<file path="src/rtl/ifetch_queue.sv">
// Instruction fetch front end: issues sequential fetch addresses to imem, buffers the
// returned words in order, and hands {pc, word} to decode; a redirect flushes and restarts.
module ifetch_queue #(
   parameter int          DEPTH    = 4,
   parameter logic [63:0] RESET_PC = 64'h0
) (
   input  logic        clk,
   input  logic        rst_n,
   input  logic        redirect,
   input  logic [63:0] redirect_pc,
   output logic [63:0] imem_addr,
   output logic        imem_addr_valid,
   input  logic [63:0] imem_data,
   input  logic        imem_data_valid,
   output logic [63:0] inst_word,
   output logic [63:0] inst_pc,
   output logic        inst_valid,
   input  logic        inst_ready,
   output logic [1:0]  dbg_state
);

   // Handshake: a word moves to decode in any cycle where inst_valid and inst_ready are
   // both high at the rising edge; inst_valid never depends on inst_ready, and the head
   // {inst_pc, inst_word} stays put while inst_valid is high and inst_ready is low.

   localparam int PW = $clog2(DEPTH);
   localparam int CW = PW + 1;
   localparam logic [CW:0] DEPTH_C = (CW+1)'(DEPTH);

   typedef enum logic [1:0] {
      BOOT  = 2'd0,
      RUN   = 2'd1,
      FLUSH = 2'd2
   } state_t;

   state_t        state, state_nxt;
   logic [63:0]   fetch_pc, resp_pc, redirect_base;
   logic [CW-1:0] count, outstanding, outstanding_nxt;
   logic [CW:0]   in_use;
   logic [PW-1:0] wr_ptr, rd_ptr;
   logic [63:0]   fifo_pc   [DEPTH];
   logic [63:0]   fifo_word [DEPTH];
   logic          do_redirect, issue, beat, push, pop;

   assign redirect_base = redirect_pc & ~64'h7;
   assign in_use        = {1'b0, count} + {1'b0, outstanding};

   assign inst_valid      = (state == RUN) && (count != '0);
   assign inst_word       = fifo_word[rd_ptr];
   assign inst_pc         = fifo_pc[rd_ptr];
   assign imem_addr_valid = issue;
   assign imem_addr       = (state == BOOT) ? 64'h0 : fetch_pc;
   assign dbg_state       = state;

   // Beats with nothing outstanding are protocol errors and leave every counter alone.
   always_comb begin
      do_redirect     = redirect && (state != BOOT);
      issue           = (state == RUN) && !redirect && (in_use < DEPTH_C);
      beat            = imem_data_valid && (outstanding != '0);
      push            = beat && (state == RUN) && !redirect;
      pop             = inst_valid && inst_ready && !redirect;
      outstanding_nxt = outstanding + CW'(issue) - CW'(beat);
      state_nxt       = state;
      case (state)
         BOOT:    state_nxt = RUN;
         RUN:     if (redirect && (outstanding_nxt != '0)) state_nxt = FLUSH;
         FLUSH:   if (!redirect && (outstanding_nxt == '0)) state_nxt = RUN;
         default: state_nxt = BOOT;
      endcase
   end

   always_ff @(posedge clk or negedge rst_n) begin
      if (!rst_n) begin
         state       <= BOOT;
         fetch_pc    <= RESET_PC;
         resp_pc     <= RESET_PC;
         count       <= '0;
         outstanding <= '0;
         wr_ptr      <= '0;
         rd_ptr      <= '0;
      end else begin
         state       <= state_nxt;
         outstanding <= outstanding_nxt;
         if (do_redirect) begin
            fetch_pc <= redirect_base;
            resp_pc  <= redirect_base;
            count    <= '0;
            wr_ptr   <= '0;
            rd_ptr   <= '0;
         end else begin
            if (issue) fetch_pc <= fetch_pc + 64'd8;
            if (push) begin
               resp_pc <= resp_pc + 64'd8;
               wr_ptr  <= wr_ptr + PW'(1);
            end
            if (pop) rd_ptr <= rd_ptr + PW'(1);
            case ({push, pop})
               2'b10:   count <= count + CW'(1);
               2'b01:   count <= count - CW'(1);
               default: ;
            endcase
         end
      end
   end

   // Storage is cleared on reset so the head outputs read zero until the first push.
   always_ff @(posedge clk or negedge rst_n) begin
      if (!rst_n) begin
         for (int i = 0; i < DEPTH; i++) begin
            fifo_pc[i]   <= '0;
            fifo_word[i] <= '0;
         end
      end else if (push) begin
         fifo_pc[wr_ptr]   <= resp_pc;
         fifo_word[wr_ptr] <= imem_data;
      end
   end

endmodule

</file>
<file path="config.mk">
export PLATFORM = asap7
export DESIGN_NAME = ifetch_queue
export DESIGN_NICKNAME = d
export VERILOG_FILES = /design/src/rtl/ifetch_queue.sv
export SDC_FILE = /design/constraint.sdc
export NUM_CORES = 1
export LEC_CHECK = 0
export BUFFER_PORTS_ARGS = -buffer_cell BUFx2_ASAP7_75t_R
export CAP_MARGIN = 5
export CORE_MARGIN = 1.2
export CORE_UTILIZATION = 55
export CORNER = TC
export DETAILED_ROUTE_END_ITERATION = 16
export HOLD_SLACK_MARGIN = 3.0
export PLACE_DENSITY = 0.76
export SYNTH_ARGS = -nofsm -noshare
export SYNTH_HDL_FRONTEND = slang
export SYNTH_SLANG_ARGS = --single-unit
export TNS_END_PERCENT = 20
</file>
<file path="constraint.sdc">
# times in ps, capacitances in fF
create_clock -name clk -period 440 [get_ports clk]
set_input_delay 22 -clock clk [delete_from_list [all_inputs] [get_ports clk]]
set_output_delay 22 -clock clk [all_outputs]
set_load 1 [all_outputs]
</file>
==> flow_summary.rst, run 1 <==
.. list-table::
   :header-rows: 1

   * - Metric
     - Value
   * - Initial cell density of the core
     - 55.9%
   * - Outcome
     - finished, violations left
   * - Simple logic cell fraction of the synthesized area
     - 21.4%
   * - Post-Synthesis Mean Instance Area
     - 0.140 um2
   * - Largest fanout on the critical path
     - 109
   * - Fraction of power consumed by combinational cells
     - 44.9%
   * - Final estimated routing congestion in global placement
     - 0.563
   * - Top-area cell type share of the netlist area
     - 48.2%
   * - Setup TNS
     - -54.5 ps
   * - Wire length of the first global-routing pass
     - 18100 um
   * - Cell count after synthesis
     - 3555
   * - TritonCTS clock tree
     - built
   * - RSZ-0062 raised after global routing
     - true
   * - F_max
     - 2200 MHz
   * - Tot Pwr
     - 7.73 mW
   * - Maximum cell stage delay along the critical path
     - 74 ps
   * - Number of nets in the final layout
     - 5047
   * - Top post-synthesis cells by count
     - DFFASRHQNx1_ASAP7_75t_R (634), AO21x1_ASAP7_75t_R (586), NOR2x1_ASAP7_75t_R (338)
   * - Start-to-end type of the worst setup path
     - flip-flop to output port
   * - Overall via count from detail_route
     - 37800
   * - Largest net degree at the start of global routing
     - 152
   * - Area growth syn-to-layout
     - 21.2%
   * - Worst hold path type
     - input pin to asynchronous set/reset pin
   * - Number of nets still failing antenna checks after routing
     - 0
   * - Core box area
     - 892 um2
   * - DRC viols
     - 0
   * - Most instantiated flip-flop cell in the synthesis netlist
     - DFFASRHQNx1_ASAP7_75t_R
   * - Shortest clock period the worst path allows after layout
     - 454 ps
   * - Most common cell in the netlist
     - DFFASRHQNx1_ASAP7_75t_R
   * - I/O pin count
     - 329
   * - Post-detailed-routing wire length
     - 11600 um
   * - Grt total ovfl
     - 0
   * - Share of synthesized area occupied by flip-flops and latches
     - 48.2%
   * - Slew margin rel.
     - 18.1%
   * - Slew @ Worst Pin
     - 262 ps
   * - Final hold violation count
     - 0
   * - Number of global-route vias before repair
     - 34200
   * - Number of detailed-route iterations in the first pass
     - 4
   * - Sort of element at the end of the critical path
     - output port
   * - Share of total power in the clock network
     - 16.3%
   * - Clk buf depth
     - 3
   * - Clk pin slew, worst setup/hold paths
     - 17 ps
   * - Fill cells
     - 4504
   * - Instance count after placement with tap cells included
     - 4598
   * - Total routing usage reported by global routing
     - 12.9%
   * - Count of placed standard cells in the final layout, fillers left out
     - 5215
   * - Via-per-instance ratio
     - 7.26
   * - Die outline area
     - 1060 um2
   * - Complex-gate fraction of the synthesized area
     - 21.5%
   * - Failing checks
     - setup timing
   * - Setup violation total in the final timing report
     - 7
   * - Required arrival time at the worst endpoint
     - 418 ps
   * - Leak pwr
     - 465 nW
   * - Post-Synthesis Cell Area
     - 499 um2
   * - Number of buffers added by the clock tree synthesis step
     - 36
   * - Sequential cell area in the final layout
     - 240 um2
   * - Sw Ratio
     - 36.2%
   * - Async set-reset flop share out of synthesis
     - 100%
   * - Slew Viols, Final
     - 0
   * - Xor and xnor area share after synthesis
     - 1.87%
   * - Number of max-capacitance violations reported
     - 0
   * - Area of the multi-input gates
     - 223 um2
   * - Clk sink count
     - 634
   * - Power per cell area
     - 12800 nW/um2
   * - Cells along the critical path
     - BUFx6f > BUFx16f > NAND2x1 > OA211x2 > AO21x1 > BUFx2
   * - Switching component of the power
     - 2.80 mW
   * - Internal power consumption
     - 4.93 mW
   * - Post-synth top area cell
     - DFFASRHQNx1_ASAP7_75t_R
   * - Number of H-tree levels
     - 2
   * - CTS Root Buffer Type
     - BUFx8_ASAP7_75t_R
   * - Fin Hold WS
     - 7.69 ps
   * - 1st-iter DRT viols
     - 894
   * - Dominant combinational cell family by area after synthesis
     - compound AO/OA/AOI/OAI gates
   * - Die width
     - 32.5 um
   * - Final cycle utilization of the critical path
     - 103%
   * - Synth Register Bits
     - 634
   * - Top cells by area in the synthesized netlist
     - DFFASRHQNx1_ASAP7_75t_R (48%), AO21x1_ASAP7_75t_R (10%), NOR2x1_ASAP7_75t_R (5.9%)
   * - Count of warnings emitted by yosys
     - 1
   * - Fraction of the mapped netlist area in adder cells
     - 0%
   * - Worst-path cell with the longest stage delay
     - DFFASRHQNx1_ASAP7_75t_R
   * - Fraction of layout cells with a size suffix above 1
     - 34.6%
   * - Post-DP HPWL
     - 7240 um
   * - Routed length per instance
     - 2.23 um
   * - Maximum vdd drop
     - 5.23 mV
   * - Minimum setup slack in the final design
     - -13.8 ps
   * - Worst setup SP type
     - flip-flop
   * - Post-Route Skew
     - 10.4 ps
   * - Source-to-sink clock delay at the later pin of the worst-skew pair
     - 96 ps
   * - Sequential share of power
     - 38.9%
   * - CP arrival
     - 432 ps
   * - Number of core rows
     - 110
   * - Die boundary height
     - 32.5 um
   * - Distinct cell type count of the synthesized netlist
     - 37
   * - Antenna Cells
     - 0
   * - Number of port buffers
     - 319
==> area by class of cell <==
cell class	count	area share, %
clock buffer	49	2.21
clock inverter	14	0.203
inverter	291	2.11
multi-input combinational	2321	36.9
sequential	634	39.8
tap	276	1.33
tie	640	4.63
timing repair buffer	990	12.8
==> stage by stage <==
stage / utilization [%] / setup slack, ps / instance area, um2
global route: 67.8 / -15.9 / 604
finish: 67.8 / -13.8 / 604
CTS: 67.7 / 22.5 / 604
floorplan: - / 53.1 / 527
detailed placement: 61.6 / 43.3 / 549
global placement: 61.6 / 46.7 / 549
==> sequential cells by signal (all words and copies together), names as in the netlist <==
register     cells
dbg_state        2
count            3
fifo_pc        244
fifo_word      256
rd_ptr           2
resp_pc         61
fetch_pc        61
wr_ptr           2
outstanding      3
==> worst max-delay path: cells and delay by family, from the launching register on <==
kind | cells | cell delay (ps)
compound gates | 2 | 55
flops | 1 | 74
buf+inv | 3 | 79
simple gates | 1 | 48
==> final timing paths <==
| check | from | end | slack [ps] | depth (start not counted) |
|---|---|---|---|---|
| hold reg to reg | fifo_pc[189]$_DFFE_PN0P_ | fifo_pc[189]$_DFFE_PN0P_ | 58 | 1 |
| setup / recovery | rd_ptr[0]$_DFFE_PN0P_ | inst_pc[8] | -14 | 6 |
| setup reg to reg | outstanding[0]$_DFF_PN0_ | fifo_word[125]$_DFFE_PN0P_ | 30 | 9 |
| max in group asynchronous | rst_n | fifo_word[134]$_DFFE_PN0P_ | 339 | 5 |
| min in group clk | imem_data_valid | outstanding[1]$_DFF_PN0_ | 10 | 5 |
| hold / removal | rst_n | fifo_pc[204]$_DFFE_PN0P_ | 8 | 5 |
==> power groups by stage <==
stage          sequential (mW)  clock [mW]  combinational, mW
3_5_place_dp              3.03           0               3.24
4_1_cts                   3.00        1.26               3.44
2_1_floorplan             2.94           0               2.51
6_report                  3.00        1.26               3.47
3_3_place_gp              3.03           0               3.21
5_1_grt                   3.04        1.31               3.64
==> metal layers <==
layer | routed length (um) | vias up | GRT usage [%]
M7 | 0 | - | 0
M6 | 0 | 2 | 0
M5 | 237 | 2 | 1.77
M4 | 1670 | 252 | 3.41
M3 | 5840 | 2911 | 27.1
M2 | 3870 | 20800 | 30.6
M1 | - | 13900 | -
==> what timing repair did <==
action | CTS | global route
setup endpoints to repair | 0 | 25
setup buffers | 0 | 2
endpoints found under the hold margin | 494 | 0
hold buffers | 552 | 0
==> cells in the final DEF, fill, tap and decap left out, drive strengths merged, types with 35 or more instances in the layout <==
cell type / instances
AO21: 586
INV: 305
OA211: 143
NOR2: 338
TIEHI: 634
NAND2: 280
DFFASRHQN: 634
XOR2: 41
AOI21: 117
BUF: 1039
AND3: 71
OR4: 93
OR3: 87
OA21: 150
OAI21: 35
AND2: 263
==> cells by family (layout without fill, tap and decap cells) <==
kind of cell	Yosys count	after routing
and+or+nand+nor	1192	1192
AOI/OAI and AO/OA	1071	1071
DFF	634	634
buffers and inverters	598	1344
xor gates and xnor gates	58	58
other	2	640
Note: power is estimated with default switching activity, not from simulation.
==> run 2, diff against run 1 <==
--- a/config.mk
+++ b/config.mk
@@ -5,6 +5,7 @@
 export SDC_FILE = /design/constraint.sdc
 export NUM_CORES = 1
 export LEC_CHECK = 0
+export ABC_AREA = 1
 export BUFFER_PORTS_ARGS = -buffer_cell BUFx2_ASAP7_75t_R
 export CAP_MARGIN = 5
 export CORE_MARGIN = 1.2
==> run 2 against run 1 <==
The flow finishes with violations (slew limit). Critical path depth rose by 4. Die area rose by 3.4%. Clock power is essentially flat.
==> flow_summary.rst, run 2 <==
.. list-table::
   :header-rows: 1

   * - Metric
     - Value
   * - RSZ-0062 raised after global routing
     - true (unchanged)
   * - CTS Root Buffer Type
     - BUFx8_ASAP7_75t_R (unchanged)
   * - Post-Synthesis Mean Instance Area
     - 0.139 um2 (was 0.140 um2)
   * - Largest net degree at the start of global routing
     - 166 (was 152)
   * - TritonCTS clock tree
     - built (unchanged)
   * - Count of warnings emitted by yosys
     - 1 (unchanged)
   * - Async set-reset flop share out of synthesis
     - 100% (unchanged)
   * - Count of placed standard cells in the final layout, fillers left out
     - 5376 (was 5215)
   * - Die outline area
     - 1090 um2 (was 1060 um2)
   * - Post-synth top area cell
     - DFFASRHQNx1_ASAP7_75t_R (unchanged)
   * - Instance count after placement with tap cells included
     - 4774 (was 4598)
   * - Utilization of the core after routing
     - 66.1% (was 67.8%)
   * - Via-per-instance ratio
     - 7.31 (was 7.26)
   * - Sort of element at the end of the critical path
     - flip-flop (was output port)
   * - Wire length of the first global-routing pass
     - 19000 um (was 18100 um)
   * - Most common cell in the netlist
     - AO21x1_ASAP7_75t_R (was DFFASRHQNx1_ASAP7_75t_R)
   * - Slew @ Worst Pin
     - 349 ps (was 262 ps)
   * - Top-area cell type share of the netlist area
     - 46.5% (was 48.2%)
   * - Leading cell types in the layout, fill and taps excluded
     - AO21x1_ASAP7_75t_R (1073), BUFx2_ASAP7_75t_R (859), NOR2x1_ASAP7_75t_R (733), DFFASRHQNx1_ASAP7_75t_R (634), TIEHIx1_ASAP7_75t_R (634) (was BUFx2_ASAP7_75t_R (870), DFFASRHQNx1_ASAP7_75t_R (634), TIEHIx1_ASAP7_75t_R (634), AO21x1_ASAP7_75t_R (586), NOR2x1_ASAP7_75t_R (338))
   * - Overall via count from detail_route
     - 39300 (was 37800)
   * - Power per cell area
     - 14100 nW/um2 (was 12800 nW/um2)
   * - Clk buf depth
     - 3 (unchanged)
   * - Post-DP HPWL
     - 7790 um (was 7240 um)
   * - Grt total ovfl
     - 0 (unchanged)
   * - Total routing usage reported by global routing
     - 13.0% (was 12.9%)
   * - CP arrival
     - 500 ps (was 432 ps)
   * - Top reg by flops
     - fifo_word (unchanged)
   * - Fin Hold WS
     - 5.01 ps (was 7.69 ps)
   * - Number of nets still failing antenna checks after routing
     - 0 (unchanged)
   * - Leak pwr
     - 435 nW (was 465 nW)
   * - Final estimated routing congestion in global placement
     - 0.574 (was 0.563)
   * - Top post-synthesis cells by count
     - AO21x1_ASAP7_75t_R (1073), NOR2x1_ASAP7_75t_R (733), DFFASRHQNx1_ASAP7_75t_R (634) (was DFFASRHQNx1_ASAP7_75t_R (634), AO21x1_ASAP7_75t_R (586), NOR2x1_ASAP7_75t_R (338))
   * - Minimum setup slack in the final design
     - 11.2 ps (was -13.8 ps)
   * - Cell count after synthesis
     - 3720 (was 3555)
   * - Routed length per instance
     - 2.26 um (was 2.23 um)
   * - Die width
     - 33.1 um (was 32.5 um)
   * - Post-Route Skew
     - 11.6 ps (was 10.4 ps)
   * - Distinct cell type count of the synthesized netlist
     - 45 (was 37)
   * - Worst slack, placed
     - 50.9 ps (was 43.3 ps)
   * - Reg-to-reg startpoint
     - dbg_state[1]$_DFFE_PN0P_ (was outstanding[0]$_DFF_PN0_)
   * - DRC viols
     - 0 (unchanged)
   * - Final cycle utilization of the critical path
     - 97.5% (was 103%)
   * - Max reg flops
     - 256 (unchanged)
   * - Fraction of layout cells with a size suffix above 1
     - 23.9% (was 34.6%)
   * - Post-detailed-routing wire length
     - 12100 um (was 11600 um)
   * - Die boundary height
     - 33.1 um (was 32.5 um)
   * - Maximum vdd drop
     - 5.82 mV (was 5.23 mV)
   * - Number of buffers added by the clock tree synthesis step
     - 36 (unchanged)
   * - Start-to-end type of the worst setup path
     - flip-flop to flip-flop (was flip-flop to output port)
   * - Failing checks
     - slew limit (was setup timing)
   * - Required arrival time at the worst endpoint
     - 512 ps (was 418 ps)
   * - Source-to-sink clock delay at the later pin of the worst-skew pair
     - 99 ps (was 96 ps)
   * - Slew Viols, Final
     - 41 (was 0)
   * - Worst setup SP type
     - flip-flop (unchanged)
   * - Setup TNS
     - 0 ps (was -54.5 ps)
   * - Setup violation total in the final timing report
     - 0 (was 7)
   * - Number of global-route vias before repair
     - 35700 (was 34200)
   * - Core box area
     - 934 um2 (was 892 um2)
   * - Most instantiated flip-flop cell in the synthesis netlist
     - DFFASRHQNx1_ASAP7_75t_R (unchanged)
   * - Post-Synthesis Cell Area
     - 517 um2 (was 499 um2)
   * - Number of max-capacitance violations reported
     - 0 (unchanged)
   * - Worst hold path type
     - input pin to asynchronous set/reset pin (unchanged)
   * - Shortest clock period the worst path allows after layout
     - 429 ps (was 454 ps)
   * - R2R depth
     - 10 (was 9)
   * - Largest fanout on the critical path
     - 90 (was 109)
   * - Clk pin slew, worst setup/hold paths
     - 18 ps (was 17 ps)
   * - Area post-placement
     - 564 um2 (was 549 um2)
   * - Final instance area
     - 618 um2 (was 604 um2)
   * - Slew margin rel.
     - -9.00% (was 18.1%)
   * - 1st-iter DRT viols
     - 1140 (was 894)
   * - Number of H-tree levels
     - 2 (unchanged)
   * - Largest registers
     - fifo_word: 256 flops, fifo_pc: 244 flops (unchanged)
   * - Number of core rows
     - 113 (was 110)
   * - F_max
     - 2330 MHz (was 2200 MHz)
   * - Tot Pwr
     - 8.68 mW (was 7.73 mW)
   * - Area growth syn-to-layout
     - 19.5% (was 21.2%)
   * - Share of synthesized area occupied by flip-flops and latches
     - 46.5% (was 48.2%)
   * - Reg2Reg Capture Point
     - fifo_word[26]$_DFFE_PN0P_ (was fifo_word[125]$_DFFE_PN0P_)
   * - Flop-to-flop setup slack
     - 11 ps (was 30 ps)
   * - Initial cell density of the core
     - 55.3% (was 55.9%)
   * - Outcome
     - finished, violations left (unchanged)
   * - Antenna Cells
     - 0 (unchanged)
   * - Top cells by area in the synthesized netlist
     - DFFASRHQNx1_ASAP7_75t_R (46%), AO21x1_ASAP7_75t_R (18%), NOR2x1_ASAP7_75t_R (12%) (was DFFASRHQNx1_ASAP7_75t_R (48%), AO21x1_ASAP7_75t_R (10%), NOR2x1_ASAP7_75t_R (5.9%))
   * - Synth Register Bits
     - 634 (unchanged)
   * - Number of nets in the final layout
     - 5202 (was 5047)
   * - Number of detailed-route iterations in the first pass
     - 5 (was 4)
   * - Most common cell after layout, fill and taps aside
     - AO21x1_ASAP7_75t_R (was BUFx2_ASAP7_75t_R)
   * - Number of port buffers
     - 319 (unchanged)
   * - I/O pin count
     - 329 (unchanged)
   * - Clk sink count
     - 634 (unchanged)
   * - Final hold violation count
     - 0 (unchanged)
==> run 2: repair_timing <==
action                                  in CTS  in global routing
hold endpoints to repair                   597                  0
gates resized for setup                      1                  1
setup buffers                                0                  3
hold buffers                               537                  0
endpoints found under the setup margin       1                 33
==> run 2: layout make-up <==
| cell class | count | area, um2 |
|---|---|---|
| Multi-Input combinational cell | 2650 | 246 |
| Clock buffer | 52 | 13.4 |
| Clock inverter | 10 | 0.889 |
| Inverter | 167 | 7.54 |
| Timing Repair Buffer | 940 | 73.3 |
| Fill cell | 4680 | 316 |
| Tap cell | 283 | 8.25 |
| Sequential cell | 634 | 240 |
| Tie cell | 640 | 28.0 |
==> run 2: layer usage <==
metal / global-route usage (%) / vias to the layer above / wire [um]
M3: 27.3 / 3028 / 6100
M2: 32.0 / 21600 / 4170
M6: 0 / 0 / 0
M1: - / 14400 / -
M5: 1.73 / 0 / 230
M4: 2.58 / 246 / 1630
M7: 0 / - / 0
==> run 2: logic make-up (layout without fill, tap and decap cells) <==
family / count (synthesis) / after routing / share of synthesized area (%)
xor gates and xnor gates: 19 / 19 / 0.589
DFF: 634 / 634 / 46.5
other: 2 / 640 / 0.0169
and+or+nand+nor: 1310 / 1310 / 23.1
AOI/OAI and AO/OA: 1321 / 1321 / 23.9
buffers and inverters: 434 / 1169 / 5.93
==> run 2: worst max path at each step <==
stage / cells past startpoint / slack [ps] / to / from
2_1_floorplan: 11 / 99 / fetch_pc[50]$_DFFE_PN0P_ / fetch_pc[3]$_DFFE_PN0P_
3_3_place_gp: 8 / 56 / fetch_pc[17]$_DFFE_PN0P_ / dbg_state[0]$_DFFE_PN0P_
3_5_place_dp: 8 / 51 / fetch_pc[17]$_DFFE_PN0P_ / dbg_state[0]$_DFFE_PN0P_
4_1_cts: 6 / 5 / inst_word[40] / rd_ptr[0]$_DFFE_PN0P_
5_1_grt: 6 / -5 / inst_pc[27] / rd_ptr[1]$_DFFE_PN0P_
6_report: 10 / 11 / fifo_word[26]$_DFFE_PN0P_ / dbg_state[1]$_DFFE_PN0P_
==> run 2: power breakdown <==
part,switching [mW],total (mW),internal (mW)
clock network,0.601,1.25,0.647
logic,2.06,4.15,2.09
registers,0.642,3.28,2.64
==> run 2: worst max-delay path, cell delays in order (launching register included) <==
cell                     delay (ps)
DFFASRHQNx1_ASAP7_75t_R          72
INVx3_ASAP7_75t_R                19
NOR2x2_ASAP7_75t_R               18
NAND2x1_ASAP7_75t_R              24
NOR2x1_ASAP7_75t_R               44
NAND2x2_ASAP7_75t_R              34
NOR2x1_ASAP7_75t_R               28
BUFx24_ASAP7_75t_R               40
NOR2x1_ASAP7_75t_R               25
AO21x1_ASAP7_75t_R               21
BUFx2_ASAP7_75t_R                18
